File: config.mk
export PLATFORM = asap7
export DESIGN_NAME = seq_divider
export DESIGN_NICKNAME = d
export VERILOG_FILES = /design/src/rtl/div_pkg.sv /design/src/rtl/div_step.sv /design/src/rtl/seq_divider.sv
export SDC_FILE = /design/constraint.sdc
export NUM_CORES = 1
export LEC_CHECK = 0
export BUFFER_PORTS_ARGS = -buffer_cell BUFx2_ASAP7_75t_R
export CAP_MARGIN = 10
export CELL_PAD_IN_SITES_DETAIL_PLACEMENT = 1
export CELL_PAD_IN_SITES_GLOBAL_PLACEMENT = 1
export CORE_MARGIN = 1
export CORE_UTILIZATION = 44
export CORNER = BC
export CTS_CLUSTER_SIZE = 14
export DETAILED_ROUTE_END_ITERATION = 8
export GPL_TIMING_DRIVEN = 1
export MAX_ROUTING_LAYER = M5
export PLACE_DENSITY_LB_ADDON = 0.25
export SYNTH_ARGS = -nofsm -noshare
export SYNTH_HDL_FRONTEND = slang
export SYNTH_SLANG_ARGS = --single-unit
File: constraint.sdc
# times in ps, capacitances in fF
create_clock -name clk -period 320 [get_ports clk]
set_clock_uncertainty 10 [all_clocks]
set_input_delay 16 -clock clk [delete_from_list [all_inputs] [get_ports clk]]
set_output_delay 16 -clock clk [all_outputs]
set_load 2 [all_outputs]
File: src/rtl/div_pkg.sv
// div_pkg: shared types and helpers for the sequential divider.
//   state_t   - divider control states
//   ABS_W     - widest operand the magnitude helper handles
//   QUO_DIV0  - all-ones quotient pattern returned on divide-by-zero
//   abs_val   - two's-complement magnitude; the caller pre-extends the operand
//               to ABS_W bits and casts the result back to its own width
package div_pkg;

   typedef enum logic [1:0] {
      IDLE = 2'd0,
      CALC = 2'd1,
      FIX  = 2'd2
   } state_t;

   localparam int ABS_W = 64;

   localparam logic [ABS_W-1:0] QUO_DIV0 = {ABS_W{1'b1}};

   // Magnitude of a sign- or zero-extended operand; negation only in signed mode
   function automatic logic [ABS_W-1:0] abs_val(input logic [ABS_W-1:0] value,
                                               input logic             signed_mode);
      logic [ABS_W-1:0] mag;
      if (signed_mode && value[ABS_W-1]) begin
         mag = -value;
      end else begin
         mag = value;
      end
      return mag;
   endfunction

endpackage

File: src/rtl/div_step.sv
// div_step: one combinational restoring-division iteration.
// Ports:
//   rem      in  WIDTH    partial remainder (always < divisor magnitude)
//   quo      in  WIDTH    dividend bits still to shift in / quotient so far
//   dvs      in  WIDTH+1  divisor magnitude
//   rem_next out WIDTH    partial remainder after this step
//   quo_next out WIDTH    quotient/dividend register after this step
module div_step #(
   parameter int WIDTH = 16
) (
   input  logic [WIDTH-1:0] rem,
   input  logic [WIDTH-1:0] quo,
   input  logic [WIDTH:0]   dvs,
   output logic [WIDTH-1:0] rem_next,
   output logic [WIDTH-1:0] quo_next
);

   logic [WIDTH:0] rem_sh;
   logic           fits;

   // Shift {rem,quo} left one bit and try to subtract the divisor
   always_comb begin
      rem_sh = {rem, quo[WIDTH-1]};
      fits   = (rem_sh >= dvs);
      if (fits) begin
         // The difference is below the divisor, so it fits back into WIDTH bits
         rem_next = WIDTH'(rem_sh - dvs);
         quo_next = {quo[WIDTH-2:0], 1'b1};
      end else begin
         rem_next = rem_sh[WIDTH-1:0];
         quo_next = {quo[WIDTH-2:0], 1'b0};
      end
   end

endmodule

File: src/rtl/seq_divider.sv
// seq_divider: multi-cycle restoring divider, signed or unsigned, one
// quotient bit per clock, start/busy/done handshake.
// Ports:
//   clk, rst_n          clock (rising edge) and async active-low reset
//   start               request; accepted only in IDLE (busy low)
//   signed_mode         two's-complement operands when 1, sampled with start
//   dividend, divisor   operands, sampled on the accepting edge
//   busy                high from accepting edge until done
//   done                one-cycle result-valid pulse
//   quotient, remainder results, held until the next done
//   div_by_zero         divisor was zero (held with results)
//   overflow            signed MIN / -1 (held with results)
module seq_divider
   import div_pkg::*;
#(
   parameter int WIDTH = 16
) (
   input  logic             clk,
   input  logic             rst_n,
   input  logic             start,
   input  logic             signed_mode,
   input  logic [WIDTH-1:0] dividend,
   input  logic [WIDTH-1:0] divisor,
   output logic             busy,
   output logic             done,
   output logic [WIDTH-1:0] quotient,
   output logic [WIDTH-1:0] remainder,
   output logic             div_by_zero,
   output logic             overflow
);

   localparam int CNT_W = $clog2(WIDTH + 1);
   localparam logic [WIDTH-1:0] MIN_VAL  = {1'b1, {(WIDTH-1){1'b0}}};
   localparam logic [WIDTH-1:0] ALL_ONES = {WIDTH{1'b1}};
   localparam logic [WIDTH-1:0] ZERO     = {WIDTH{1'b0}};

   state_t           state, state_next;
   logic [CNT_W-1:0] cnt;
   logic [WIDTH-1:0] rem, quo;
   logic [WIDTH:0]   dvs_mag;
   logic             dvd_neg, dvs_neg, is_div0, is_ovf;

   logic [WIDTH-1:0] step_rem, step_quo;
   logic             in_dvd_neg, in_dvs_neg, in_div0, in_ovf;
   logic [WIDTH-1:0] in_dvd_mag;
   logic [WIDTH:0]   in_dvs_mag;

   div_step #(.WIDTH(WIDTH)) u_step (
      .rem      (rem),
      .quo      (quo),
      .dvs      (dvs_mag),
      .rem_next (step_rem),
      .quo_next (step_quo)
   );

   // Operand decode: sign bits, magnitudes and special-case detection
   always_comb begin
      in_dvd_neg = signed_mode & dividend[WIDTH-1];
      in_dvs_neg = signed_mode & divisor[WIDTH-1];
      in_dvd_mag = WIDTH'(abs_val({{(ABS_W-WIDTH){in_dvd_neg}}, dividend}, signed_mode));
      in_dvs_mag = (WIDTH+1)'(abs_val({{(ABS_W-WIDTH){in_dvs_neg}}, divisor}, signed_mode));
      in_div0    = (divisor == ZERO);
      in_ovf     = signed_mode & (dividend == MIN_VAL) & (divisor == ALL_ONES);
   end

   // State register
   always_ff @(posedge clk or negedge rst_n) begin
      if (!rst_n) begin
         state <= IDLE;
      end else begin
         state <= state_next;
      end
   end

   // Next-state logic; special cases skip the iterations entirely
   always_comb begin
      state_next = state;
      case (state)
         IDLE: begin
            if (start) begin
               if (in_div0 || in_ovf) begin
                  state_next = FIX;
               end else begin
                  state_next = CALC;
               end
            end else begin
               state_next = IDLE;
            end
         end
         CALC: begin
            if (cnt == CNT_W'(1)) begin
               state_next = FIX;
            end else begin
               state_next = CALC;
            end
         end
         FIX:     state_next = IDLE;
         default: state_next = IDLE;
      endcase
   end

   // Datapath, bookkeeping and registered outputs
   always_ff @(posedge clk or negedge rst_n) begin
      if (!rst_n) begin
         cnt         <= {CNT_W{1'b0}};
         rem         <= ZERO;
         quo         <= ZERO;
         dvs_mag     <= {(WIDTH+1){1'b0}};
         dvd_neg     <= 1'b0;
         dvs_neg     <= 1'b0;
         is_div0     <= 1'b0;
         is_ovf      <= 1'b0;
         busy        <= 1'b0;
         done        <= 1'b0;
         quotient    <= ZERO;
         remainder   <= ZERO;
         div_by_zero <= 1'b0;
         overflow    <= 1'b0;
      end else begin
         done <= 1'b0;
         case (state)
            IDLE: begin
               if (start) begin
                  busy    <= 1'b1;
                  dvd_neg <= in_dvd_neg;
                  dvs_neg <= in_dvs_neg;
                  rem     <= ZERO;
                  quo     <= in_dvd_mag;
                  dvs_mag <= in_dvs_mag;
                  cnt     <= CNT_W'(WIDTH);
                  is_div0 <= in_div0;
                  is_ovf  <= in_ovf & ~in_div0;
               end
            end
            CALC: begin
               rem <= step_rem;
               quo <= step_quo;
               cnt <= cnt - CNT_W'(1);
            end
            FIX: begin
               done <= 1'b1;
               busy <= 1'b0;
               if (is_div0) begin
                  // quo still holds |dividend|; re-sign it to return the raw dividend
                  quotient    <= WIDTH'(QUO_DIV0);
                  remainder   <= dvd_neg ? -quo : quo;
                  div_by_zero <= 1'b1;
                  overflow    <= 1'b0;
               end else if (is_ovf) begin
                  quotient    <= MIN_VAL;
                  remainder   <= ZERO;
                  div_by_zero <= 1'b0;
                  overflow    <= 1'b1;
               end else begin
                  // Truncating division: remainder follows the dividend's sign
                  quotient    <= (dvd_neg ^ dvs_neg) ? -quo : quo;
                  remainder   <= dvd_neg ? -rem : rem;
                  div_by_zero <= 1'b0;
                  overflow    <= 1'b0;
               end
            end
            default: begin
               busy <= 1'b0;
            end
         endcase
      end
   end

endmodule
## After elaboration in Yosys (flattened, before gate mapping)

Index checks and enable logic that the tools add are counted.

- Equal/unequal tests: 6
- Shift-type cells: 0
- Multiplexer cells: 27
- Add/subtract/negate cells: 6
- Bitwise gates (word level): 8
- Divide/modulo/power cells: 0
- Order comparisons: 1
- Reductions and logical operators: 9
- Multipliers: 0

Operators by type and width:

| cell | number |
|---|---|
| $mux W16 | 11 |
| $pmux W16 S2 | 2 |
| $neg A16 Y16 | 3 |
| $eq A16 B16 Y1 const B | 2 |
| $ge A17 B17 Y1 | 1 |
| $mux W17 | 1 |
| $neg A17 Y17 | 1 |
| $logic_not A16 Y1 | 1 |
| $sub A16 B16 Y16 | 1 |
| $pmux W5 S2 | 1 |
| $mux W1 | 6 |
| $mux W2 | 3 |
| $reduce_and A2 Y1 | 3 |
| $and A1 B1 Y1 | 5 |
| $eq A5 B1 Y1 const B | 1 |
| $mux W5 | 1 |
| $sub A5 B1 Y5 const B | 1 |
| $pmux W2 S2 | 1 |
| $eq A2 B1 Y1 const B | 1 |
| $eq A2 B2 Y1 const B | 1 |
| $logic_and A1 B1 Y1 | 2 |
| $logic_not A2 Y1 | 1 |
| $ne A2 B2 Y1 const B | 1 |
| $not A1 Y1 | 2 |
| other kinds (4) | 4 |

- Latch bits: 0
- Memories: 0
- Bits in writable memories: 0
- Output and inout port bits: 36
- Memory bits (read-only): 0
- Flip-flop bits (word level): 96
- Word-level logic and storage cells: 72

## Logic depth before layout (Yosys ltp)

Gate-level depths: netlist of the first run.

- Word-level depth: 7
- Depth in mapped cells: 12
- Depth with buffers taken out: 12

## Hierarchy

Synthesis of the first run repeated with hierarchy kept, for this count alone.

- Cells, all modules: 875
- Area total of the unflattened synthesis: 112.047 um2

By module, submodules not included:

| module | cells each | times used | area an instance (um2) |
|---|---|---|---|
| seq_divider | 667 | 1 | 90.134 |
| div_step | 208 | 1 | 21.914 |

## Worst setup path after synthesis of the first run

No wires, ideal clock.

- Path type: register to register
- From: register dvs_mag[0]
- To: register rem[14]
- Buffers on the path: 0
- Period minus slack after synthesis: 318.5 ps
- Data arrival time: 293.8 ps
- Stages on the path, launching flop included: 13
- Path slack: 1.5 ps
- Cells stage by stage: DFFASRHQNx1 -> INVx1 -> AND2x2 -> FAx1 -> AO21x1 -> AO221x1 -> OA211x2 -> OR3x1 -> AO32x1 -> MAJx2 -> XNOR2x2 -> AND4x1 -> OR3x1

- Cells in the longest elaborated chain, start to end: 3

Ends and longest elaborated chain:

| element | RTL line | RTL |
|---|---|---|
| start, declared | seq_divider.sv:40 | `logic [WIDTH:0] dvs_mag;` |
| start signal, assigned | seq_divider.sv:108 | `dvs_mag <= {(WIDTH+1){1'b0}};` |
| start signal, assigned | seq_divider.sv:129 | `dvs_mag <= in_dvs_mag;` |
| $sub A16 B16 Y16 or $ge A17 B17 Y1 (tied branches) | div_step.sv:27, div_step.sv:24 |  |
| $mux W16 (*) | div_step.sv:25 | `if (fits) begin` |
| $pmux W16 S2 (*) | seq_divider.sv:121 | `case (state)` |
| end signal, assigned | seq_divider.sv:136 | `rem <= step_rem;` |
| end, declared | seq_divider.sv:39 | `logic [WIDTH-1:0] rem, quo;` |

Mark *: on every way between the ends. The rest lies on a longest branch, timed or not.
A chain may end at the register's enable or synchronous reset.

## Final worst setup path of the first run

Same ends and word-level chain as after synthesis.

==> summary.md, run 1 <==
| Metric | Value |
|---|---|
| Worst setup SP type | `flop` |
| Critical-path maximum fanout | `2` |
| Most frequent cells in the layout | `153 x BUFx2, 95 x DFFASRHQNx1, 95 x TIEHIx1` |
| Slew margin rel. | `between 50 and 60%` |
| Leak | `approximately 71 nW` |
| Cell count after placement | `between 1000 and 1500` |
| Die Y | `approximately 17 µm` |
| RSZ-0062 raised after global routing | `yes` |
| Antenna Nets Post-Route | `0` |
| Crit path time final | `approximately 320 ps` |
| Final Util | `a little over half` |
| Mapped Cells | `746` |
| Clock Sinks | `between 90 and 100` |
| Synth cell types | `47` |
| CP Class | `flop to flop` |
| Count of state elements after synthesis | `95` |
| Setup TNS | `0 ps` |
| DR vias | `~8000` |
| Diodes inserted | `0` |
| Post-DP HPWL | `between 1500 and 2000 µm` |
| Remaining global-route overflow | `0` |
| Setup crit end kind | `flop` |
| Vias per Instance | `slightly above 7` |
| Std-Cell Rows | `56` |
| Syn. warnings | `1` |
| Die extent in x | `17.3 µm` |
| Status | `finished clean` |
| Maximum number of pins on one net before global-route repair | `37` |
| Synthesized area | `103 µm²` |
| Worst-margin pin slew | `137 ps` |
| CP max stage cell | `DFFASRHQNx1` |
| Max-cap viol count | `0` |
| Cell breakdown of the critical path | `INVx1, AND2x2, FAx1, AO21x1, AO221x1, OA211x2, OR3x1, AO32x1, MAJx2, XNOR2x2, AND4x1, OR3x1` |
| Port bufs | `71` |
| Required @ worst endpoint | `347 ps` |
| DR pass1 iterations | `4` |
| Most common cell after layout, fill and taps aside | `BUFx2` |
| CTS Root Cell | `BUFx4` |
| Total power divided by cell area | `about 30000 nW/µm²` |
| Max Fclk | `3.15 GHz` |
| Synthesized area per cell | `roughly 0.14 µm²` |
| CP arrival | `~340 ps` |
| Period utilization | `between 90% and 100%` |
| Layout Cells excl Fill | `1113` |
| Initial core utilization | `44.7%` |
| Wire per inst | `between 2 and 2.5 µm` |
| Final Slew Violations | `0` |
| Primary FF master, synth | `DFFASRHQNx1` |
| Slowest Stage Delay on Critical Path | `~46 ps` |
| Placer Congestion | `approximately 0.65` |
| Hold slack | `between 2 and 2.5 ps` |
| DRT Wirelength | `2450 µm` |
| Max clock buf depth | `2` |
| Vias in the first global route | `7574` |
| I/O pin count | `72` |
| Worst min path class | `primary input to flop` |
| VDD IR max | `between 0.007 and 0.008 V` |
| R2R setup slack | `about 2.3 ps` |
| DR iter-0 viols | `221` |
| Fin. Hold Viols | `0` |
| CTS tree | `done` |
| WP buf/inv | `1` |
| CTS buffer count | `9` |
| Crit path top cell by count | `OR3x1` |
| Die ar. | `about 300 µm²` |
| Cell family with most CP delay | `compound AO/OA/AOI/OAI gates` |
| Synth area leaders | `DFFASRHQNx1 35%, XNOR2x2 11%, OA21x2 6.8%` |
| Yosys top cell area share | `34.9%` |
| Core Region | `231 µm²` |
| Seq/Total Area, Yosys | `34.9%` |
| Clk pin slew, worst setup/hold paths | `24 ps` |
| Synthesis-to-finish area growth | `19.9%` |
| # DRC | `0` |
| Final net count | `between 1000 and 1500` |
| Worst-Skew Late Latency | `about 52 ps` |
| H-tree levels | `3` |
| GRT Total Usage | `about an eighth` |
| Ratio of cells with drive above 1 in the final layout | `~46%` |
| Async set-reset flop share out of synthesis | `between 90% and 100%` |
| Yosys top cell by area | `DFFASRHQNx1` |
| Final setup fails | `0` |
| First-pass GRT wire length | `~4000 µm` |
==> flip-flops by register name, indices dropped and copies added (netlist names), 2 cells and up <==
name and flops:
rem 16, cnt 5, state 2, remainder 16
quotient 16, quo 16, dvs_mag 16
==> worst min-delay path, cell delays in order <==
cell	delay [ps]
BUFx2	10
BUFx2	14
XNOR2x2	16
OA222x2	16
INVx1	5
==> where the power goes <==
part	internal [mW]	total, mW	switching (mW)
Combinational	1.36	2.44	1.08
Sequential	0.719	0.940	0.221
Clock	0.0872	0.268	0.181
==> per-layer routing <==
metal	GRT usage, %	share of wire [%]	wire length (µm)	vias up
M1	-	-	-	2984
M2	23.7	40	969	4430
M3	21.0	51	1250	429
M4	2.09	7.6	186	46
M5	1.93	1.9	46	0
M6	-	0	0	0
M7	-	0	0	-
==> area by class of cell <==
| class | count | area (µm²) |
|---|---|---|
| tie cells | 95 | 4.16 |
| clock buffers | 9 | 0.919 |
| fillers | 1627 | 107 |
| well taps | 112 | 3.27 |
| inverters | 86 | 3.81 |
| multi-input cells | 515 | 59.7 |
| repair buffers | 194 | 14.8 |
| flip-flops and latches | 95 | 36.0 |
| clock inverters | 7 | 1.12 |
==> synthesized netlist by cell type (all sizes together), types with 20 or more instances <==
| master | n |
|---|---|
| DFFASRHQN | 95 |
| INV | 86 |
| XNOR2 | 71 |
| OA21 | 69 |
| AO21 | 58 |
| BUF | 49 |
| AND2 | 34 |
| AND3 | 30 |
| AOI21 | 26 |
| OR3 | 26 |
| NAND2 | 22 |
| NOR2 | 21 |
| XOR2 | 21 |
| OAI21 | 20 |
==> logic make-up after synthesis <==
family,after synthesis,synth area share (%)
simple gates,178,16.8
flops,95,34.9
buf+inv,135,7.29
xor+xnor,92,14.3
compound gates,238,25.7
fa+ha+maj,7,0.960
other cells,1,0.0424
==> what timing repair did <==
action	CTS	global route
endpoints found under the hold margin	68	0
setup buffers	4	3
hold buffers	82	0
pin swaps	1	8
setup endpoints to repair	1	10
gates resized for setup	0	2
==> metrics by stage <==
step                      area [µm²]  total power [mW]  setup slack, ps
final                            124              3.65             2.25
after global routing             124              3.77            -5.49
after CTS                        123              3.63             3.02
after detailed placement         115              3.30             2.18
after global placement           115              3.25             7.73
after floorplan                  107              2.95             1.50
==> path summary, 6_finish.rpt <==
check | start | to | cells after the start
worst max-delay path | dvs_mag[0] | rem[14] | 12
worst min register to register | quotient[11] | quotient[11] | 1
max in group asynchronous | rst_n | quotient[2] | 5
worst min-delay path | dividend[4] | quo[4] | 5
worst max register to register | dvs_mag[0] | rem[14] | 12
min in group asynchronous | rst_n | quotient[1] | 5
(Power assumes the default switching activity.)
==> run 2: changes to the inputs <==
--- a/config.mk
+++ b/config.mk
@@ -9,7 +9,7 @@
 export CAP_MARGIN = 10
 export CELL_PAD_IN_SITES_DETAIL_PLACEMENT = 1
 export CELL_PAD_IN_SITES_GLOBAL_PLACEMENT = 1
-export CORE_MARGIN = 1
+export CORE_MARGIN = 2
 export CORE_UTILIZATION = 44
 export CORNER = BC
 export CTS_CLUSTER_SIZE = 14
==> run 2 against run 1 <==
Compared with the run above: total power increased by 0.28%; combinational power is essentially flat; global-route usage shrank 2.5 points; clock-buffer cell count rose by 2; critical path type unchanged; hold slack lost 0.50 ps; first-iteration DRC count fell by 0.90%; die area up 24%; fmax up 0.64%; core utilization down 0.051 points; final cell count fell by 0.72%.
==> summary.md, run 2 (synthesized netlist as in run 1, its figures left out) <==
| Metric | Value |
|---|---|
| Status | `finished clean` |
| Grt M3 use | `between 15 and 20%` |
| Worst-Skew Late Latency | `around 52 ps` |
| DR pass1 iterations | `4` |
| VDD IR max | `~0.0069 V` |
| Maximum number of pins on one net before global-route repair | `between 60 and 70` |
| Hold slack | `between 1.5 and 2 ps` |
| Leak | `71.0 nW` |
| Port bufs | `71` |
| # DRC | `0` |
| Power, Total | `roughly 3.7 mW` |
| Die ar. | `373 µm²` |
| Std-Cell Rows | `56` |
| Most common cell after layout, fill and taps aside | `BUFx2` |
| Final Slew Violations | `0` |
| CTS buffer count | `9` |
| Die Y | `slightly below 20 µm` |
| Post-DP HPWL | `~1900 µm` |
| H-tree levels | `3` |
| Max-cap viol count | `0` |
| Core Region | `~230 µm²` |
| Vias per Instance | `between 7 and 8` |
| Wire per inst | `2.26 µm` |
| Fin. Hold Viols | `0` |
| CP arrival | `343 ps` |
| CTS tree | `done` |
| Critical-path maximum fanout | `3` |
| Ratio of cells with drive above 1 in the final layout | `~45%` |
| Final Util | `a little over half` |
| Setup TNS | `0 ps` |
| I/O pin count | `between 70 and 80` |
| CP Class | `flop to flop` |
| Cell count after placement | `1010` |
| Diodes inserted | `0` |
| Required @ worst endpoint | `348 ps` |
| DRT Wirelength | `approximately 2500 µm` |
| Most frequent cells in the layout | `146 x BUFx2, 95 x DFFASRHQNx1, 95 x TIEHIx1` |
| Period utilization | `approximately 99%` |
| GRT Max-Usage Layer | `M2` |
| Synthesis-to-finish area growth | `19.3%` |
| GRT Total Usage | `about a tenth` |
| Crit path time final | `between 300 and 400 ps` |
| Worst setup SP type | `flop` |
| CTS Root Cell | `BUFx4` |
| Clk pin slew, worst setup/hold paths | `between 20 and 25 ps` |
| Final net count | `1025` |
| M4 usage | `about 2%` |
| Max Fclk | `around 3.2 GHz` |
| Grt M2 use | `18.9%` |
| Vias in the first global route | `approximately 7500` |
| Total power divided by cell area | `29700 nW/µm²` |
| Antenna Nets Post-Route | `0` |
| DR iter-0 viols | `roughly 220` |
| Worst min path class | `primary input to flop` |
| Clock Sinks | `95` |
| Die extent in x | `slightly below 20 µm` |
| Placer Congestion | `roughly 0.66` |
| Max clock buf depth | `2` |
| Worst-margin pin slew | `roughly 140 ps` |
| Setup crit end kind | `flop` |
| Initial core utilization | `between 40% and 50%` |
| RSZ-0062 raised after global routing | `yes` |
| First-pass GRT wire length | `a little under 4000 µm` |
| Remaining global-route overflow | `0` |
| DR vias | `approximately 7900` |
| Final setup fails | `0` |
| Layout Cells excl Fill | `between 1000 and 1500` |
| Slew margin rel. | `a little under three fifths` |
==> run 2: metal layers <==
layer,wire (µm),up-vias
M1,-,2967
M5,53,0
M7,0,-
M3,1240,364
M4,176,40
M6,0,0
M2,1020,4554
==> run 2: cell type report <==
| cell class | count | area, µm² |
|---|---|---|
| multi-input cells | 515 | 59.7 |
| flip-flops and latches | 95 | 36.0 |
| tie cells | 95 | 4.16 |
| clock inverters | 5 | 0.700 |
| inverters | 86 | 3.81 |
| repair buffers | 186 | 14.4 |
| fillers | 1656 | 107 |
| well taps | 112 | 3.27 |
| clock buffers | 11 | 1.22 |
==> run 2: path summary, 6_finish.rpt <==
kind / slack, ps / start / depth (start not counted) / to
worst max-delay path: 4 / dvs_mag[0] / 12 / rem[14]
worst min-delay path: 2 / dividend[13] / 5 / quo[13]
worst max register to register: 4 / dvs_mag[0] / 12 / rem[14]
worst min register to register: 29 / quotient[11] / 1 / quotient[11]
max in group asynchronous: 252 / rst_n / 5 / quotient[13]
min in group asynchronous: 4 / rst_n / 5 / rem[9]
==> run 2: critical path, cell delays in order, from the launching register on <==
cell and delay [ps]:
DFFASRHQNx1 46, INVx1 11, AND2x2 19, FAx1 16
AO21x1 23, AO221x1 24, OA211x2 27, OR3x1 24
AO32x1 25, MAJx2 20, XNOR2x2 22, AND4x1 23
OR3x1 13
==> run 2: stage by stage <==
stage | instance area [µm²] | setup WS [ps]
2_1_floorplan | 107 | 1.50
3_3_place_gp | 115 | 7.83
3_5_place_dp | 115 | 3.10
4_1_cts | 123 | 0.358
5_1_grt | 123 | -3.28
6_report | 123 | 4.27
==> run 2: timing repair <==
item | CTS | global route
endpoints found under the hold margin | 69 | 2
hold buffers | 72 | 2
pin swaps | 0 | 2
setup buffers | 1 | 4
endpoints found under the setup margin | 1 | 8
resized for setup | 0 | 1
==> run 2: power by group <==
group          total [mW]  internal, mW  switching, mW  leakage, nW
registers           0.932         0.719          0.213         11.1
clock network       0.275         0.105          0.170         1.33
logic                2.45          1.36           1.09         58.5
==> run 3: changes to the inputs <==
--- a/config.mk
+++ b/config.mk
@@ -17,6 +17,7 @@
 export GPL_TIMING_DRIVEN = 1
 export MAX_ROUTING_LAYER = M5
 export PLACE_DENSITY_LB_ADDON = 0.25
+export RECOVER_POWER = 100
 export SYNTH_ARGS = -nofsm -noshare
 export SYNTH_HDL_FRONTEND = slang
 export SYNTH_SLANG_ARGS = --single-unit
==> run 3 against run 2 <==
Compared with the run above: register-to-register slack is essentially flat; hold slack gained 0.29 ps; core utilization shrank 0.16 points; design area shrank 0.31%; non-clock buffer count is the same; clock power is essentially flat; combinational power is essentially flat; highest routed layer unchanged.
==> summary.md, run 3 (synthesized netlist as in run 1, its figures left out) <==
| Metric | Value |
|---|---|
| Status | `finished clean` |
| Period utilization | `a little over nine tenths` |
| Final Slew Violations | `0` |
| Final setup fails | `0` |
| Worst-margin pin slew | `221 ps` |
| Die Y | `19.3 µm` |
| Max Fclk | `3.16 GHz` |
| CP Class | `flop to flop` |
| Wire per inst | `about 2.3 µm` |
| Worst min path class | `primary input to flop` |
| Critical-path maximum fanout | `3` |
| H-tree levels | `3` |
| Vias in the first global route | `7483` |
| Placer Congestion | `about 0.66` |
| Worst-Skew Late Latency | `~50 ps` |
| Area post-placement | `roughly 120 µm²` |
| Final Cell Area | `123 µm²` |
| DR vias | `between 7000 and 8000` |
| Max-cap viol count | `0` |
| Leak | `between 70 and 80 nW` |
| CTS buffer count | `9` |
| CTS Root Cell | `BUFx4` |
| First-pass GRT wire length | `~4000 µm` |
| Slew margin rel. | `a little under a third` |
| Clk pin slew, worst setup/hold paths | `23 ps` |
| Port bufs | `71` |
| Vias per Instance | `around 7` |
| GRT Total Usage | `about a tenth` |
| Post-DP HPWL | `roughly 1900 µm` |
| CP arrival | `between 300 and 400 ps` |
| Crit path time final | `~320 ps` |
| DRT Wirelength | `roughly 2500 µm` |
| Setup crit end kind | `flop` |
| Std-Cell Rows | `56` |
| Ratio of cells with drive above 1 in the final layout | `45.1%` |
| RSZ-0062 raised after global routing | `yes` |
| VDD IR max | `slightly below 0.007 V` |
| R2R setup slack | `4 ps` |
| Total power divided by cell area | `just under 30000 nW/µm²` |
| Die ar. | `373 µm²` |
| CTS tree | `done` |
| Worst setup SP type | `flop` |
| Clock Sinks | `95` |
| DR iter-0 viols | `211` |
| Antenna Nets Post-Route | `0` |
| I/O pin count | `72` |
| Core Region | `between 200 and 250 µm²` |
| Fin. Hold Viols | `0` |
| Initial core utilization | `44.9%` |
| Max clock buf depth | `2` |
| Required @ worst endpoint | `347 ps` |
| Remaining global-route overflow | `0` |
| # DRC | `0` |
| Die extent in x | `~19 µm` |
| Setup TNS | `0 ps` |
| Most frequent cells in the layout | `151 x BUFx2, 95 x DFFASRHQNx1, 95 x TIEHIx1` |
| Synthesis-to-finish area growth | `19.0%` |
| Most common cell after layout, fill and taps aside | `BUFx2` |
| DR pass1 iterations | `4` |
| Maximum number of pins on one net before global-route repair | `63` |
| Diodes inserted | `0` |
| Final net count | `slightly above 1000` |
## run 3: changes by cell type in the layout (fill, tap and decap cells not counted)
cell    delta
OR3x2      -1
BUFx2      +5
BUFx3      -3
OR3x1      +1
OR2x4      +1
AND3x4     -1
AND3x1     +1
BUFx6f     -2
OR2x6      -1
## run 3: stage by stage
stage / hold WS, ps / total power, mW / cells / util, % / setup slack [ps]
after floorplan: -10.9 / 2.95 / 840 / - / 1.50
after global placement: 28.7 / 3.28 / 1010 / 50.2 / 7.83
after detailed placement: 28.9 / 3.32 / 1010 / 50.2 / 3.10
after CTS: 0.138 / 3.63 / 1099 / 53.3 / 0.358
after global routing: 0.118 / 3.78 / 1105 / 53.4 / -3.28
final: 1.85 / 3.65 / 1105 / 53.4 / 4.02
## run 3: timing repair
item	CTS	global route
endpoints found under the hold margin	69	2
endpoints found under the setup margin	1	8
pin swaps	0	2
hold buffers	72	2
resized for setup	0	1
setup buffers	1	4
## run 3: final timing paths
check | from | endpoint | depth (start not counted)
max | dvs_mag[0] | rem[14] | 12
min | dividend[14] | quo[14] | 5
max reg2reg | dvs_mag[0] | rem[14] | 12
min reg2reg | quotient[11] | quotient[11] | 1
max in group asynchronous | rst_n | quo[11] | 5
min in group asynchronous | rst_n | remainder[3] | 5
## run 3: layout make-up
class                   instances  area (µm²)
tie cells                      95        4.16
inverters                      86        3.81
flip-flops and latches         95        36.0
clock buffers                  11        1.22
repair buffers                186        14.2
fillers                      1658         107
clock inverters                 5       0.700
multi-input cells             515        59.5
well taps                     112        3.27
## run 3: routing by layer
layer  GRT usage (%)  up-vias  routed length [µm]
M7                 -        -                   0
M6                 -        0                   0
M5              1.81        0                  52
M4              2.01       39                 186
M3              16.7      349                1240
M2              18.9     4498                1020
M1                 -     2967                   -
## run 3: report_power, final
part	total [mW]	switching, mW	internal [mW]
Combinational	2.45	1.09	1.36
Clock	0.275	0.169	0.105
Sequential	0.932	0.212	0.720
Total	3.65	1.47	2.19
## run 3: worst max-delay path: stages, from the launching register on
cell and delay [ps]:
DFFASRHQNx1 46, INVx1 11, AND2x2 19, FAx1 16, AO21x1 23, AO221x1 24, OA211x2 27, OR3x1 24
AO32x1 25, MAJx2 20, XNOR2x2 22, AND4x1 23, OR3x1 13
